<file path="config.mk">
export PLATFORM = ihp-sg13g2
export DESIGN_NAME = i3c_master_sdr_ctrl
export DESIGN_NICKNAME = d
export VERILOG_FILES = /design/src/rtl/i3c_pkg.sv /design/src/rtl/i3c_scl_tick_gen.sv /design/src/rtl/i3c_master_sdr_ctrl.sv
export SDC_FILE = /design/constraint.sdc
export NUM_CORES = 1
export LEC_CHECK = 0
export ABC_AREA = 1
export BUFFER_PORTS_ARGS = -buffer_cell sg13g2_buf_2
export CAP_MARGIN = 20
export CELL_PAD_IN_SITES_DETAIL_PLACEMENT = 1
export CELL_PAD_IN_SITES_GLOBAL_PLACEMENT = 2
export CORE_UTILIZATION = 41
export CTS_CLUSTER_SIZE = 6
export DETAILED_ROUTE_END_ITERATION = 7
export PLACE_DENSITY_LB_ADDON = 0.1
export SETUP_SLACK_MARGIN = 0.1
export SYNTH_ARGS = -nofsm -noshare
export SYNTH_HDL_FRONTEND = slang
export SYNTH_SLANG_ARGS = --single-unit
</file>
<file path="constraint.sdc">
create_clock -name clk -period 2.8 [get_ports clk]
set_clock_uncertainty 0.1 [all_clocks]
set_input_delay 0.14 -clock clk [delete_from_list [all_inputs] [get_ports clk]]
set_output_delay 0.14 -clock clk [all_outputs]
set_load 0.03 [all_outputs]
</file>
<file path="src/rtl/i3c_pkg.sv">
// Shared types and helpers for the SDR I3C controller.
package i3c_pkg;

    typedef enum logic [3:0] {
        ST_IDLE,
        ST_START,
        ST_ADDR,
        ST_ADDR_ACK,
        ST_WDATA,
        ST_WPAR,
        ST_RDATA,
        ST_RTBIT,
        ST_STOP,
        ST_DONE
    } ctrl_state_t;

    localparam logic [6:0] I3C_BCAST_ADDR = 7'h7E;

    // T-bit for a written byte: odd parity over data plus T
    function automatic logic odd_parity(input logic [7:0] b);
        return ~^b;
    endfunction

endpackage

</file>
<file path="src/rtl/i3c_scl_tick_gen.sv">
// Quarter-period tick generator for the SCL bit engine.
module i3c_scl_tick_gen #(
    parameter logic [7:0] CLK_DIV = 8'd4
) (
    input  logic clk,
    input  logic rst_n,
    input  logic clear,
    input  logic freeze,
    output logic tick
);

    localparam logic [7:0] LAST = CLK_DIV - 8'd1;

    logic [7:0] cnt;

    // Divider counter; held at zero while cleared, paused while frozen
    always_ff @(posedge clk) begin
        if (!rst_n || clear) begin
            cnt <= '0;
        end else if (!freeze) begin
            cnt <= (cnt == LAST) ? '0 : cnt + 8'd1;
        end
    end

    assign tick = (cnt == LAST) && !freeze;

endmodule

</file>
<file path="src/rtl/i3c_master_sdr_ctrl.sv">
// SDR I3C controller: private read/write transfers with START, address,
// ACK check, data bytes with T-bits, and STOP.
module i3c_master_sdr_ctrl
    import i3c_pkg::*;
#(
    parameter logic [7:0] CLK_DIV = 8'd4
) (
    input  logic       clk,
    input  logic       rst_n,
    input  logic       cmd_valid,
    output logic       cmd_ready,
    input  logic [6:0] cmd_addr,
    input  logic       cmd_rnw,
    input  logic [3:0] cmd_len,
    input  logic [7:0] tx_data,
    input  logic       tx_valid,
    output logic       tx_ready,
    output logic [7:0] rx_data,
    output logic       rx_valid,
    output logic       done,
    output logic       nack_err,
    output logic       early_end,
    output logic       busy,
    output logic       scl_out,
    output logic       sda_oe,
    input  logic       sda_in
);

    ctrl_state_t state;
    logic [1:0]  q;
    logic [2:0]  bit_idx;
    logic [7:0]  shreg;
    logic [6:0]  addr_q;
    logic        rnw_q;
    logic [3:0]  len_q;
    logic [3:0]  cnt;
    logic        par_q;
    logic        smp_q;
    logic        tick;
    logic        stall;

    // Waiting for a write byte at the first quarter of its MSB
    assign stall = (state == ST_WDATA) && (q == 2'd0) && (bit_idx == 3'd7) && !tx_valid;

    i3c_scl_tick_gen #(
        .CLK_DIV(CLK_DIV)
    ) u_tick (
        .clk   (clk),
        .rst_n (rst_n),
        .clear (state == ST_IDLE),
        .freeze(stall),
        .tick  (tick)
    );

    // Controller FSM: every bit-level action happens on a quarter tick
    always_ff @(posedge clk) begin
        if (!rst_n) begin
            state     <= ST_IDLE;
            q         <= '0;
            bit_idx   <= '0;
            shreg     <= '0;
            addr_q    <= '0;
            rnw_q     <= 1'b0;
            len_q     <= '0;
            cnt       <= '0;
            par_q     <= 1'b0;
            smp_q     <= 1'b0;
            scl_out   <= 1'b1;
            sda_oe    <= 1'b0;
            cmd_ready <= 1'b1;
            busy      <= 1'b0;
            tx_ready  <= 1'b0;
            rx_valid  <= 1'b0;
            rx_data   <= '0;
            done      <= 1'b0;
            nack_err  <= 1'b0;
            early_end <= 1'b0;
        end else begin
            tx_ready <= 1'b0;
            rx_valid <= 1'b0;
            done     <= 1'b0;
            unique case (state)
                ST_IDLE: begin
                    if (cmd_valid) begin
                        addr_q    <= cmd_addr;
                        rnw_q     <= cmd_rnw;
                        len_q     <= cmd_len;
                        cnt       <= '0;
                        q         <= '0;
                        nack_err  <= 1'b0;
                        early_end <= 1'b0;
                        cmd_ready <= 1'b0;
                        busy      <= 1'b1;
                        state     <= ST_START;
                    end
                end
                ST_DONE: begin
                    done      <= 1'b1;
                    cmd_ready <= 1'b1;
                    busy      <= 1'b0;
                    state     <= ST_IDLE;
                end
                default: begin
                    if (tick) begin
                        q <= q + 2'd1;
                        case (q)
                            2'd0: begin
                                case (state)
                                    ST_START, ST_STOP: sda_oe <= 1'b1;
                                    ST_ADDR:           sda_oe <= ~shreg[7];
                                    ST_ADDR_ACK,
                                    ST_RDATA:          sda_oe <= 1'b0;
                                    ST_WDATA: begin
                                        if (bit_idx == 3'd7) begin
                                            shreg    <= tx_data;
                                            par_q    <= odd_parity(tx_data);
                                            tx_ready <= 1'b1;
                                            sda_oe   <= ~tx_data[7];
                                        end else begin
                                            sda_oe <= ~shreg[7];
                                        end
                                    end
                                    ST_WPAR:  sda_oe <= ~par_q;
                                    // Last byte: hold SDA low so the target cannot continue
                                    ST_RTBIT: sda_oe <= (cnt == len_q);
                                    default: ;
                                endcase
                            end
                            // START drops SCL here; every other phase raises it
                            2'd1: scl_out <= (state != ST_START);
                            2'd2: begin
                                case (state)
                                    ST_ADDR_ACK, ST_RTBIT: smp_q <= sda_in;
                                    ST_RDATA: shreg  <= {shreg[6:0], sda_in};
                                    ST_STOP:  sda_oe <= 1'b0;
                                    default: ;
                                endcase
                            end
                            default: begin
                                if (state != ST_STOP) begin
                                    scl_out <= 1'b0;
                                end
                                case (state)
                                    ST_START: begin
                                        shreg   <= {addr_q, rnw_q};
                                        bit_idx <= 3'd7;
                                        state   <= ST_ADDR;
                                    end
                                    ST_ADDR, ST_WDATA: begin
                                        if (bit_idx == 3'd0) begin
                                            state <= (state == ST_ADDR) ? ST_ADDR_ACK : ST_WPAR;
                                        end else begin
                                            bit_idx <= bit_idx - 3'd1;
                                            shreg   <= {shreg[6:0], 1'b0};
                                        end
                                    end
                                    ST_ADDR_ACK: begin
                                        if (smp_q) begin
                                            nack_err <= 1'b1;
                                            state    <= ST_STOP;
                                        end else if (len_q == 4'd0) begin
                                            state <= ST_STOP;
                                        end else begin
                                            bit_idx <= 3'd7;
                                            state   <= rnw_q ? ST_RDATA : ST_WDATA;
                                        end
                                    end
                                    ST_WPAR: begin
                                        cnt <= cnt + 4'd1;
                                        if (cnt + 4'd1 == len_q) begin
                                            state <= ST_STOP;
                                        end else begin
                                            bit_idx <= 3'd7;
                                            state   <= ST_WDATA;
                                        end
                                    end
                                    ST_RDATA: begin
                                        if (bit_idx == 3'd0) begin
                                            rx_data  <= shreg;
                                            rx_valid <= 1'b1;
                                            cnt      <= cnt + 4'd1;
                                            state    <= ST_RTBIT;
                                        end else begin
                                            bit_idx <= bit_idx - 3'd1;
                                        end
                                    end
                                    ST_RTBIT: begin
                                        if (cnt == len_q) begin
                                            state <= ST_STOP;
                                        end else if (!smp_q) begin
                                            early_end <= 1'b1;
                                            state     <= ST_STOP;
                                        end else begin
                                            bit_idx <= 3'd7;
                                            state   <= ST_RDATA;
                                        end
                                    end
                                    ST_STOP: state <= ST_DONE;
                                    default: ;
                                endcase
                            end
                        endcase
                    end
                end
            endcase
        end
    end

endmodule

</file>
# Word level (Yosys, flattened, before mapping)
# Cells that the tools add are included.
[totals] wordCells=185 register_bits=60 output_inout_bits=17 inputBits=25
[classes] n_bitwise=13 n_addsub=4 eq_ne=37 n_reduce_logical=49 n_mux=61
[op_table] cell="$mux W4" count=14
[op_table] cell="$mux W8" count=5
[op_table] cell="$pmux W4 S7" count=1
[op_table] cell="$pmux W4 S2" count=3
[op_table] cell="$pmux W8 S3" count=1
[op_table] cell="$mux W3" count=7
[op_table] cell="$reduce_and A6 Y1" count=3
[op_table] cell="$mux W1" count=17
[op_table] cell="$eq A4 B3 Y1 const B" count=4
[op_table] cell="$ne A2 B2 Y1 const B" count=8
[op_table] cell="$pmux W8 S2" count=1
[op_table] cell="$pmux W3 S5" count=1
[op_table] cell="$reduce_and A5 Y1" count=3
[op_table] cell="$reduce_bool A2 Y1" count=7
[op_table] cell="$not A1 Y1" count=13
[op_table] cell="$ne A2 B1 Y1 const B" count=6
[op_table] cell="$pmux W1 S2" count=6
[op_table] cell="$reduce_or A2 Y1" count=6
[op_table] cell="$reduce_and A10 Y1" count=1
[op_table] cell="$reduce_bool A9 Y1" count=1
[op_table] cell="$add A8 B1 Y8 const B" count=1
[op_table] cell="$eq A4 B2 Y1 const B" count=2
[op_table] cell="$eq A4 B4 Y1" count=2
[op_table] cell="$eq A4 B4 Y1 const B" count=2
[op_table] cell="36 further kinds" count=49

# Longest topological paths before layout
# Gate-level depths: netlist (run 1).
[logic_depth] depth_word=8 ltp_mapped=13 mapped_depth_nobuf=12

# Modules after synthesis
# From an unflattened synthesis (run 1), not the netlist that was laid out.
[hier_totals] cells_unflattened=438 area_unflattened_um2=6181.6
[modules_own_cells] module="i3c_master_sdr_ctrl" seq_area_each_um2=2547.4 area_each_um2=5466.7 instances=1 cells_per_inst=394
[modules_own_cells] module="i3c_scl_tick_gen" seq_area_each_um2=391.9 area_each_um2=714.9 instances=1 cells_per_inst=44

# Worst setup path after synthesis (run 1)
# Ideal clock, no wire load.
[synth_path] path_kind="register to register" startpoint="register state[0]" endpoint="register q[0]" path_stages_with_launch=12 setup_ps=121 required_time_ps=2579 arrival_ps=1012 path_slack_ps=1567 path_cell_list="dfrbpq_1 -> buf_8 -> nor2_2 -> inv_2 -> nor2_2 -> nand3_1 -> nand2_2 -> nand2_2 -> nand2_2 -> inv_1 -> a21o_1 -> a21oi_2"
[synth_between] elab_chain_len=8 word_cells_on_any_way=13 classes_between="eq/ne: 3; mux: 1; bitwise: 1; reduce/logical: 8"
[synth_lines] item="start, declared" line="i3c_master_sdr_ctrl.sv:29" source="ctrl_state_t state;"
[synth_lines] item="start signal, assigned" line="i3c_master_sdr_ctrl.sv:151" source="state <= (state == ST_ADDR) ? ST_ADDR_ACK : ST_WPAR;"
[synth_lines] item="start signal, assigned" line="i3c_master_sdr_ctrl.sv:165" source="state <= rnw_q ? ST_RDATA : ST_WDATA;"
[synth_lines] item="$eq A4 B3 Y1" line="i3c_master_sdr_ctrl.sv:43" source="assign stall = (state == ST_WDATA) && (q == 2'd0) && (bit_idx == 3'd7) && !tx_valid;"
[synth_lines] item="$logic_and A1 B1 Y1 (3 in a row)" line="i3c_master_sdr_ctrl.sv:43"
[synth_lines] item="$logic_not A1 Y1"
[synth_lines] item="$logic_and A1 B1 Y1" line="i3c_scl_tick_gen.sv:25" source="assign tick = (cnt == LAST) && !freeze;"
[synth_lines] item="$reduce_bool A2 Y1 (no source line)"
[synth_lines] item="$reduce_and A3 Y1 (no source line)"
[synth_lines] item="end signal, assigned" line="i3c_master_sdr_ctrl.sv:105" source="q <= q + 2'd1;"
[synth_lines] item="end, declared" line="i3c_master_sdr_ctrl.sv:30" source="logic [1:0] q;"
# Several ways; a longest one is shown, not always the timed one.
# A chain may end at the register's enable or synchronous reset.

# Worst setup path after layout (run 1)
[layout_path] startpoint="register state[0]" endpoint="register shreg[7]"
[layout_between] elab_chain_len=7 word_cells_on_any_way=21 classes_between="eq/ne: 8; mux: 2; bitwise: 1; reduce/logical: 10"
[layout_lines] item="$eq A4 B3 Y1" line="i3c_master_sdr_ctrl.sv:43, i3c_master_sdr_ctrl.sv:108, i3c_master_sdr_ctrl.sv:143"
[layout_lines] item="$logic_and A1 B1 Y1 (3 in a row)" line="i3c_master_sdr_ctrl.sv:43"
[layout_lines] item="$logic_not A1 Y1"
[layout_lines] item="$logic_and A1 B1 Y1" line="i3c_scl_tick_gen.sv:25"
[layout_lines] item="$reduce_and A8 Y1 (no source line)"
[layout_lines] item="end signal, assigned" line="i3c_master_sdr_ctrl.sv:115" source="shreg <= tx_data;"
[layout_lines] item="end signal, assigned" line="i3c_master_sdr_ctrl.sv:134" source="ST_RDATA: shreg <= {shreg[6:0], sda_in};"
[layout_lines] item="end signal, assigned" line="i3c_master_sdr_ctrl.sv:145" source="shreg <= {addr_q, rnw_q};"
[layout_lines] item="end, declared" line="i3c_master_sdr_ctrl.sv:32" source="logic [7:0] shreg;"
# Several ways; a longest one is shown, not always the timed one.

==> results of run 1 <==
==> synth_stat cells (all sizes together) <==
master  number  area share (%)
a21o         2            0.39
a21oi       47             6.7
a221oi       1            0.22
a22oi        7             1.2
and2         4            0.55
buf         17             3.6
dfrbpq      60              45
inv         62             5.4
nand2       88              10
nand2b       4            0.55
nand3       32             4.4
nand3b       1            0.19
nand4        3            0.50
nor2        62             7.3
nor2b        9             1.4
nor3        18             2.9
nor4         1            0.17
o21ai       35             4.8
or2          1            0.14
tiehi        1            0.11
xnor2       14             3.1
xor2         6             1.3
==> kinds of logic after synthesis <==
group	after synthesis	share of synthesized area, %
compound gates	92	13.3
xor+xnor	20	4.41
buf+inv	79	9.02
flops	60	44.7
other cells	1	0.110
simple gates	223	28.4
==> metrics by stage <==
step                      worst slack (ps)  cell area, um2  hold WS, ps  cells
final                                 1040            7930         23.1    611
after global routing                   845            7930         13.3    611
after CTS                             1040            7930         13.9    611
after detailed placement              1070            7260          178    574
after global placement                1160            7260          177    574
after floorplan                       1570            7010          165    534
==> final cells by class <==
cell class              count  area (um2)
clock buffers              17         392
clock inverters             4        21.8
fillers                  1149        7820
inverters                  62         356
multi-input cells         335        3040
flip-flops and latches     60        2940
tie cells                  60         435
repair buffers             73         749
==> critical path, stage by stage, from the launching register on <==
cell	delay, ps
sg13g2_dfrbpq_1	180
sg13g2_buf_1	180
sg13g2_nor2_2	110
sg13g2_nand2_2	70
sg13g2_inv_2	80
sg13g2_nor2_2	80
sg13g2_nand3_1	280
sg13g2_nor3_2	330
sg13g2_o21ai_1	120
sg13g2_a21oi_1	80
==> worst max-delay path by stage <==
stage / cells past startpoint / endpoint / startpoint / slack [ps]
floorplan: 11 / q[0] / state[0] / 1570
global placement: 9 / shreg[1] / state[0] / 1160
detailed placement: 9 / shreg[1] / state[0] / 1070
CTS: 9 / shreg[7] / state[0] / 1040
global route: 9 / shreg[2] / state[0] / 850
finish: 9 / shreg[7] / state[0] / 1040
==> where the power goes <==
group          internal [uW]  switching [uW]
registers               1330            78.4
clock network            434             263
logic                    341             639
total                   2110             980
==> repair_timing <==
action,4_1_cts,5_1_grt
setup buffers,0,0
resized for setup,0,0
endpoints found under the hold margin,17,0
hold buffers,16,0
==> layer usage <==
layer   GRT usage [%]  wire length, um  part of all wire, %  vias up
Metal5              0               17                 0.12        -
Metal4          0.330              362                  2.6        6
Metal3           11.8             5850                   42       50
Metal2           19.7             7850                   56     1423
Metal1              -                -                    -     1792
==> sequential cells by signal, summed over array words and instances, names as in the netlist, 2 cells and up <==
name,count
state,4
bit_idx,3
rx_data,8
addr_q,7
u_tick.cnt,8
len_q,4
cnt,4
shreg,8
q,2
==> results.md, run 1 <==
- The cell depth of the worst flop-to-flop path is 9.
- The HPWL after detailed placement is 11100 um.
- The final-report hold violation count was 0.
- In the final design database the tool counted roughly 630 nets.
- The flow ran to the end, but the final reports show violations.
- The library cell used as clock root buffer is sg13g2_buf_4.
- The critical path launch point type is a flip-flop.
- The via count of the first global-routing pass is about 3600.
- 0 antenna diodes ended up in the layout.
- The number of antenna violations at the first check in global routing came to 0.
- Dividing total power by cell area gives a power density of 390 nW/um2.
- The number of well taps is 0.
- The routability congestion estimate is between 0.5 and 0.6.
- In this run the worst path has a maximum fanout of 8.
- Row generation in the floorplan step produced 33 rows.
- In this run the cell area of the synthesized design comes to between 6000 and 7000 um2.
- The startpoint identified for the worst hold timing path is tx_data[1].
- The critical register-to-register path startpoint is state[0].
- The TritonCTS clock tree is done.
- At the worst endpoint, the arrival time is about 1900 ps.
- The H-tree was split into 4 levels.
- The maximum number of pins on one net before global-route repair is 17.
- The first routing iteration left around 160 violations.
- The total negative slack for setup checks is 0 ps.
- The number of port buffers is slightly above 40.
- The maximum clock path buffer count is 2.
- The global route total overflow is 0.
- 42 I/O pins were placed.
- For this run, design rule violations remaining after detail routing come to 0.
- The instance count along the most critical hold path is 4.
- Cells fill roughly 50% of the core in the end.
- The clock sink total is 60.
- The clock reaches the later pin of the worst-skew pair after 330 ps.
- Counting flops and latches in the post-synthesis netlist gives 60.
- The worst pin sits at a relative slew slack of a little under 90%.
- After clock tree synthesis, the clock-pin slew on the worst setup and hold paths is 30 ps.
- The core region is 15700 um2.
- The reg-to-reg endpoint is shreg[7].
- The critical path is of the reg2reg type.
- The design draws 3090 uW.
- The max-fanout violation count came to 1.
- Leaving out fill and tap cells, the most frequent cell in the layout is sg13g2_nand2_1.
- The kind of path behind the tightest hold check is in2reg.
- The height of the die is approximately 160 um.
- The first-pass GRT wire length is between 20000 and 25000 um.
- The final wirelength is 14100 um.
- The worst path uses 62.7% of the clock period.
- At the pin with the least slew margin, the transition time is approximately 320 ps.
- Dividing the detail-routed wire length by the instance count gives 23.0 um.
- The worst hold path terminates at shreg[1].
- The antenna violation net count after detailed routing is 0.
- The growth of design area from synthesis to finish is 20.6%.
- The die width is 162 um.
- For this run, the detailed router's first-pass iteration total came to 4.
- The final reports fail on max-fanout violations.
- The analysis attributes to cell leakage a power of ~0.46 uW.
- Using the TritonRoute via totals, the vias-per-cell ratio works out to 5.35.
- The final max-slew violation count was 0.
- The upper clock frequency limit is 570 MHz.
- The total number of vias is roughly 3300.
- The portion of the post-synthesis area used by sequential elements is 44.7%.
- The yosys synthesis warning count is 1.
- The global routing usage summed across all routing layers is 7.71%.
- The average footprint of a synthesized cell is approximately 14 um2.
- The die covers about 26000 um2.
- The worst reg-to-reg setup slack is 1040 ps.
- After synthesis, the netlist uses 32 different library cells.
- IR analysis of the VDD net gives a maximum drop of roughly 6000 uV.
- The final critical path time including I/O delays and setup is 1760 ps.
- The number of buffers created by CTS is 17.
- The ratio of cells with drive above 1 in the final layout is 15.5%.
- In the layout the commonest cells are 77 x sg13g2_nand2_1, 60 x sg13g2_dfrbpq_1, 60 x sg13g2_tiehi, 58 x sg13g2_inv_1, 54 x sg13g2_nor2_1.
- Synthesis handed over a netlist of between 400 and 500 instances.
- The initial utilization of the core area, before any placement, comes to about two fifths.
- The final number of setup-violating endpoints is 0.
- Setup repair after global routing left no endpoint under its margin.
- The type of destination of the critical path is a flip-flop.
- The data required time of the worst path is 2900 ps.
- The max-cap check violation count is 0.
No activity file was read; power rests on OpenSTA's default activity.
==> run 2: changes to the inputs <==
--- a/config.mk
+++ b/config.mk
@@ -10,7 +10,7 @@
 export CAP_MARGIN = 20
 export CELL_PAD_IN_SITES_DETAIL_PLACEMENT = 1
 export CELL_PAD_IN_SITES_GLOBAL_PLACEMENT = 2
-export CORE_UTILIZATION = 41
+export CORE_UTILIZATION = 34
 export CTS_CLUSTER_SIZE = 6
 export DETAILED_ROUTE_END_ITERATION = 7
 export PLACE_DENSITY_LB_ADDON = 0.1
==> constraint.sdc (replaced) <==
create_clock -name clk -period 1.6 [get_ports clk]
set_clock_uncertainty 0.1 [all_clocks]
set_input_delay 0.08 -clock clk [delete_from_list [all_inputs] [get_ports clk]]
set_output_delay 0.08 -clock clk [all_outputs]
set_load 0.03 [all_outputs]
==> run 2 against run 1 <==
  * The flow still finishes with violations (max-fanout violations)
  * Non-clock buffer count up 35
  * Sequential power up 77%
  * Hold slack worse by 6.7 ps
  * Sequential share of layout area down 3.0 points
  * Critical path depth up 3
  * Worst setup slack worse by 860 ps
  * Utilization down 4.6 points
  * Global-route usage down 0.97 points
  * Wire length up 3.3%
  * Critical path type unchanged
  * Critical endpoint is now cnt[1]
  * Largest cell class unchanged
  * Largest power group unchanged
  * Highest routed layer is now Metal4
==> results.md, run 2 (synthesis gave the netlist of run 1 again) <==
- The final HPWL from detailed placement is roughly 11000 um.
- Across all layers, the routed design uses 3364 vias.
- The worst setup path category is reg2reg.
- The antenna violation net count after detailed routing is 0.
- The worst slack after detailed placement is 22.7 ps.
- The worst-path cell with the longest stage delay is sg13g2_dfrbpq_2.
- The period utilization is 88.3%.
- The data required time of the worst path is around 1700 ps.
- The clock latency on the worst-skew pair is 300 ps.
- In the final timing run, aggregate negative setup slack is 0 ps.
- The via count of the first global-routing pass is 3614.
- The routability congestion estimate is 0.480.
- The library cells used most frequently in the layout, excluding fill and tap cells, are 72 x sg13g2_nand2_1, 60 x sg13g2_tiehi, 57 x sg13g2_inv_1, 57 x sg13g2_dfrbpq_1, 53 x sg13g2_nor2_1.
- The detailed-route vias per instance is 5.21.
- The max-cap check violation count is 0.
- The type of destination of the critical path is a flip-flop.
- Counting I/O delays and the setup requirement, the final critical path takes 1410 ps.
- The standard-cell row count is 36.
- The path class of the tightest hold or removal check is in2reg.
- The power per cell area is 750 nW/um2.
- The effective utilization at floorplan is 34.8%.
- The final-report hold violation count came to 0.
- The final max-slew violation count was 0.
- The max-fanout violation count came to 1.
- Power comes to 6480 uW.
- The final wirelength is 14500 um.
- On the worst path, the slowest cell contributes a delay of 210 ps.
- CTS saw 60 sinks.
- In this run the worst path has a maximum fanout of 7.
- The final layout net count is between 600 and 700.
- The worst-case headroom to the max-slew limit is 90.7%.
- The number of buffers created by CTS is 17.
- The growth of design area from synthesis to finish is 31.4%.
- The checks that failed: max-fanout violations.
- The number of remaining DRC errors is 0.
- In the global route stage, overall resource usage came out at 6.74%.
- The H-tree was split into 4 levels.
- The critical path's most frequent cell is sg13g2_nand2_2.
- The ratio of cells with drive above 1 in the final layout is 18.0%.
- The endpoint arrival time on the critical path is approximately 1500 ps.
- The run finished, with violations left.
- The TritonCTS clock tree is done.
- The root buffer cell chosen for the clock tree is sg13g2_buf_8.
- Traced cell by cell, the critical path runs through nor2_2 > nand2_2 > inv_2 > buf_4 > nor2_1 > inv_2 > nand2_2 > a21oi_2 > nor2b_2 > inv_4 > nand2_2 > a21oi_1.
- The height of the die is 174 um.
- The number of antenna violations at the first check in global routing is 0.
- Together, buffers and inverters on the worst path number 4.
- Setup repair after global routing could not meet its margin everywhere.
- The die covers 30300 um2.
- The critical path launch point type is a flip-flop.
- The top cell family by delay on the critical path is simple AND/OR/NAND/NOR gates.
- The area of the core is between 15000 and 20000 um2.
- The global route total overflow is 0.
- For this run, the top clock speed supported by timing is 708 MHz.
- The antenna diode count is 0.
- Entering global routing, the biggest net connects 17 pins.
- Setup violations remaining at the end of the flow were counted as 0.
- The post-CTS clock slew at the launch and capture registers of the worst setup and hold paths is roughly 30 ps.
- The largest registers in the layout are rx_data: 8 flops, shreg: 8 flops, u_tick.cnt: 8 flops.
- The number of well taps is 0.
- The die is 174 um wide.
- For the pin with the worst max-slew slack, the measured transition is approximately 230 ps.
- The pre-antenna-repair detailed-routing pass consisted of 4 iterations.
- The maximum clock path buffer count is 2.
- The number of port buffers is 41.
- The violation count after the first detailed-routing iteration is between 150 and 200.
- The first-pass GRT wire length is 23000 um.
- In this run the count of I/O pins placed on the die edge is 42.
- The leakage dissipation is 0.628 uW.
- The worst path meets setup with roughly 190 ps of slack.
- Across the VDD grid, the largest voltage drop is about 44000 uV.
- The most common cell after layout, fill and taps aside is sg13g2_nand2_1.
- The routed length per placed instance is 22.5 um.
run 2: cell count changes in the layout (fill, tap and decap cells not counted), sizes merged:
cell / delta
buf: +34
dlygate4sd3: +1
run 2: final cells by class:
type / count / area, um2
clock inverters: 4 / 21.8
multi-input cells: 335 / 3080
clock buffers: 17 / 749
flip-flops and latches: 60 / 2940
tie cells: 60 / 435
repair buffers: 108 / 1050
fillers: 1369 / 10200
inverters: 62 / 357
run 2: through the flow:
step,hold WS [ps],utilization (%),cells,area (um2)
3_3_place_gp,176,39.1,590,7370
6_report,16.4,45.8,646,8640
2_1_floorplan,116,-,534,7010
5_1_grt,24.6,45.8,646,8640
4_1_cts,6.78,44.9,633,8480
3_5_place_dp,179,39.1,590,7370
run 2: final timing paths:
check / end / slack [ps] / start / cells past startpoint
setup / recovery: cnt[1] / 190 / state[1] / 12
hold / removal: shreg[2] / 20 / tx_data[2] / 4
setup reg to reg: cnt[1] / 190 / state[1] / 12
hold reg to reg: rx_data[5] / 180 / rx_data[5] / 2
run 2: layer usage:
metal | wire length, um | GRT usage, % | vias to the layer above
Metal1 | - | - | 1862
Metal2 | 8020 | 17.1 | 1470
Metal3 | 6310 | 10.6 | 32
Metal4 | 201 | 0 | 0
Metal5 | 0 | 0 | -
run 2: timing repair:
item	in CTS	in global routing
resized for setup	2	17
setup endpoints to repair	18	42
setup buffers	5	13
pin swaps	3	5
hold endpoints to repair	16	0
hold buffers	17	0
run 2: power by group:
| group | total (uW) | switching, uW | internal, uW |
|---|---|---|---|
| Sequential | 2490 | 142 | 2340 |
| Clock | 2090 | 588 | 1500 |
| Combinational | 1900 | 1190 | 711 |
| Total | 6480 | 1920 | 4560 |
run 2: worst register-to-register path, stage delays in order (launching register included):
cell             delay (ps)
sg13g2_dfrbpq_2         210
sg13g2_nor2_2           110
sg13g2_nand2_2          100
sg13g2_inv_2             50
sg13g2_buf_4            110
sg13g2_nor2_1            60
sg13g2_inv_2             60
sg13g2_nand2_2           60
sg13g2_a21oi_2           60
sg13g2_nor2b_2          200
sg13g2_inv_4             50
sg13g2_nand2_2           50
sg13g2_a21oi_1           70
==> run 3: changes to the inputs <==
--- a/config.mk
+++ b/config.mk
@@ -10,11 +10,12 @@
 export CAP_MARGIN = 20
 export CELL_PAD_IN_SITES_DETAIL_PLACEMENT = 1
 export CELL_PAD_IN_SITES_GLOBAL_PLACEMENT = 2
+export CORE_ASPECT_RATIO = 1.4
 export CORE_UTILIZATION = 34
 export CTS_CLUSTER_SIZE = 6
 export DETAILED_ROUTE_END_ITERATION = 7
 export PLACE_DENSITY_LB_ADDON = 0.1
-export SETUP_SLACK_MARGIN = 0.1
+export SETUP_SLACK_MARGIN = 0.4
 export SYNTH_ARGS = -nofsm -noshare
 export SYNTH_HDL_FRONTEND = slang
 export SYNTH_SLANG_ARGS = --single-unit
==> run 3 against run 2 <==
  * The run still ends with max-fanout violations unresolved
  * Clock-buffer cell count did not move
  * Critical endpoint unchanged
  * Critical path depth fell by 1
  * Largest cell class unchanged
  * First-iteration DRC count fell by 23%
  * Non-clock buffer count rose by 54
  * Cell count rose by 8.4%
  * Sequential power barely moved
  * Register-to-register slack improved by 20 ps
  * Hold slack got worse by 3.4 ps
  * Highest routed layer unchanged
  * Total power rose by 11%
  * Fmax rose by 1.1%
  * Cell area rose by 13%
  * Flip-flop and latch count did not move
==> results.md, run 3 (synthesis gave the netlist of run 1 again) <==
- The total negative slack for setup checks is 0 ps.
- Fill cells in the final layout number ~1300.
- The final reports fail on max-fanout violations.
- The final critical path time including I/O delays and setup is 1400 ps.
- For this block, the via count after detailed routing is 3665.
- The kind of path behind the tightest hold check is in2reg.
- In the post-route analysis, the smallest setup slack over all paths is ~200 ps.
- At the end of routability-driven placement, the weighted congestion stood at 0.520.
- In the final layout, the registers with the most flip-flops are rx_data: 8 flops, shreg: 8 flops, u_tick.cnt: 8 flops.
- The first detailed-routing pass took 4 iterations.
- The endpoint arrival time on the critical path is 1490 ps.
- The leakage dissipation is roughly 0.58 uW.
- Of the total power, the clock network draws about 29%.
- The sequential standard cell area is between 2000 and 3000 um2.
- Measured along the x axis, the die boundary spans around 150 um.
- Summing all multi-input logic gate instances after layout gives 3330 um2.
- The worst setup path category is reg2reg.
- The design received a total of 0 well taps at floorplan.
- The post-CTS clock slew at the launch and capture registers of the worst setup and hold paths is 30 ps.
- The critical path launch point type is a flip-flop.
- The die covers 30400 um2.
- Before CTS, the worst setup slack after placement is a little under 4 ps.
- The routed design uses 6190 um of Metal3 wire.
- The final-report hold violation count came to 0.
- Global routing finished with a remaining overflow of 0.
- The Metal2 wire length is 9410 um.
- Wire segments on Metal4 add up to 603 um in the final route.
- The number of antenna violations at the first check in global routing is 0.
- Clock latency on the worst-skew pair, taken at its later pin, is 310 ps.
- The H-tree was split into 4 levels.
- The detailed-route vias per instance is 5.24.
- The growth of design area from synthesis to finish is 48.3%.
- 0 antenna diodes ended up in the layout.
- The switching component of the power is approximately 2200 uW.
- Timing would allow up to 715 MHz.
- The combinational cell fraction of total power is 36.0%.
- The internal power is 5010 uW.
- The part of the total power dissipated in sequential elements is a little over a third.
- The net count of the finished layout is 723.
- Setup violations remaining at the end of the flow were counted as 0.
- The via count of the first global-routing pass is 3917.
- STA classifies the critical path endpoint as a flip-flop.
- The final max-slew violation count was 0.
- The max-cap check violation count is 0.
- The effective utilization at floorplan is around a third.
- The most common cell after layout, fill and taps aside is sg13g2_buf_1.
- At the pin with the least slew margin, the transition time is 246 ps.
- The global routing usage summed across all routing layers is under 10%.
- The worst-case headroom to the max-slew limit is 90.2%.
- CTS placed an instance of sg13g2_buf_8 at the clock tree root.
- The first-pass GRT wire length is 25200 um.
- The final core utilization is around half.
- The final HPWL from detailed placement is 11700 um.
- Input and output buffers added on the ports amount to 41.
- The post-route netlist has between 30% and 40% of its cells at a drive strength greater than 1.
- The number of clock buffers added by TritonCTS is 17.
- The period utilization is 87.4%.
- The first routing iteration left 140 violations.
- In this run the standard cell core region covers 19000 um2.
- The run finished, with violations left.
- The maximum number of pins on one net before global-route repair is 17.
- In the layout the commonest cells are 71 x sg13g2_buf_1, 60 x sg13g2_tiehi, 58 x sg13g2_nand2_1, 55 x sg13g2_buf_2, 50 x sg13g2_inv_1.
- The data required time of the worst path is 1690 ps.
- Power spread over the standard cell area amounts to 736 nW/um2.
- The max-fanout violation count was 1.
- In this run switching power makes up 30.2% of total power.
- For this run, design rule violations remaining after detail routing come to 0.
- The number of primary I/O pins is 42.
- Summed over all layers, the routed wires come to around 16000 um.
- The largest driver fanout on the critical path is 5.
- The tree built by TritonCTS fans out to 60 sinks.
- VDD sags by at most 17000 uV.
- The TritonCTS clock tree is done.
- After detailed routing, the average wire length per cell comes to 23.1 um.
- Across all hold checks on the routed design, the worst slack comes to between 10 and 15 ps.
- The standard-cell row count is 43.
- In this run the deepest clock path goes through 2 buffers.
- Once detail routing completed, the nets flagged for antenna violations numbered 0.
- Setup repair after global routing could not meet its margin everywhere.
- The height of the die is around 200 um.
run 3: cell types whose count changed in the layout (fill, tap and decap cells not counted), sizes merged:
cell	previous run	this run
buf	108	162
run 3: cell type report:
| class | instances | area share (%) |
|---|---|---|
| clock buffers | 17 | 7.68 |
| clock inverters | 4 | 0.223 |
| inverters | 62 | 4.17 |
| multi-input cells | 335 | 34.1 |
| flip-flops and latches | 60 | 30.4 |
| tie cells | 60 | 4.46 |
| repair buffers | 162 | 19.0 |
run 3: power groups by stage:
stage                     Sequential [uW]  Combinational (uW)  Clock, uW
after global placement               2520                1710          0
after CTS                            2510                2070       2130
final                                2510                2580       2090
after floorplan                      2450                1400          0
after global routing                 2530                2860       2210
after detailed placement             2520                1730          0
run 3: metal layers:
metal	up-vias	track usage, %	part of all wire, %
Metal5	-	0	0
Metal4	0	0.107	3.7
Metal3	51	10.4	38
Metal2	1635	20.7	58
Metal1	1979	-	-
run 3: final timing paths:
path | startpoint | end | slack [ps] | cells after the start
worst min register to register | addr_q[3] | addr_q[3] | 190 | 2
worst max register to register | state[3] | cnt[1] | 200 | 11
worst max-delay path | state[3] | cnt[1] | 200 | 11
worst min-delay path | tx_data[1] | shreg[1] | 10 | 4
run 3: per-stage QoR:
stage          instances  instance area (um2)  total power (uW)
6_report             700                 9760              7180
5_1_grt              700                 9760              7600
4_1_cts              678                 9180              6710
3_5_place_dp         586                 7370              4250
3_3_place_gp         586                 7370              4230
2_1_floorplan        534                 7040              3850
run 3: worst max-delay path, stage by stage (launching register included):
cell,delay [ps]
sg13g2_dfrbpq_2,210
sg13g2_buf_8,90
sg13g2_nor2_2,80
sg13g2_nand3_1,120
sg13g2_buf_2,120
sg13g2_inv_4,40
sg13g2_nor2_1,30
sg13g2_a21oi_1,80
sg13g2_nor2b_2,210
sg13g2_buf_1,120
sg13g2_nor2_2,30
sg13g2_a21oi_2,50
run 3: what timing repair did:
item	4_1_cts	5_1_grt
hold buffers	17	0
setup buffers	54	22
endpoints found under the setup margin	58	57
pin swaps	41	37
resized for setup	73	54
endpoints found under the hold margin	20	0
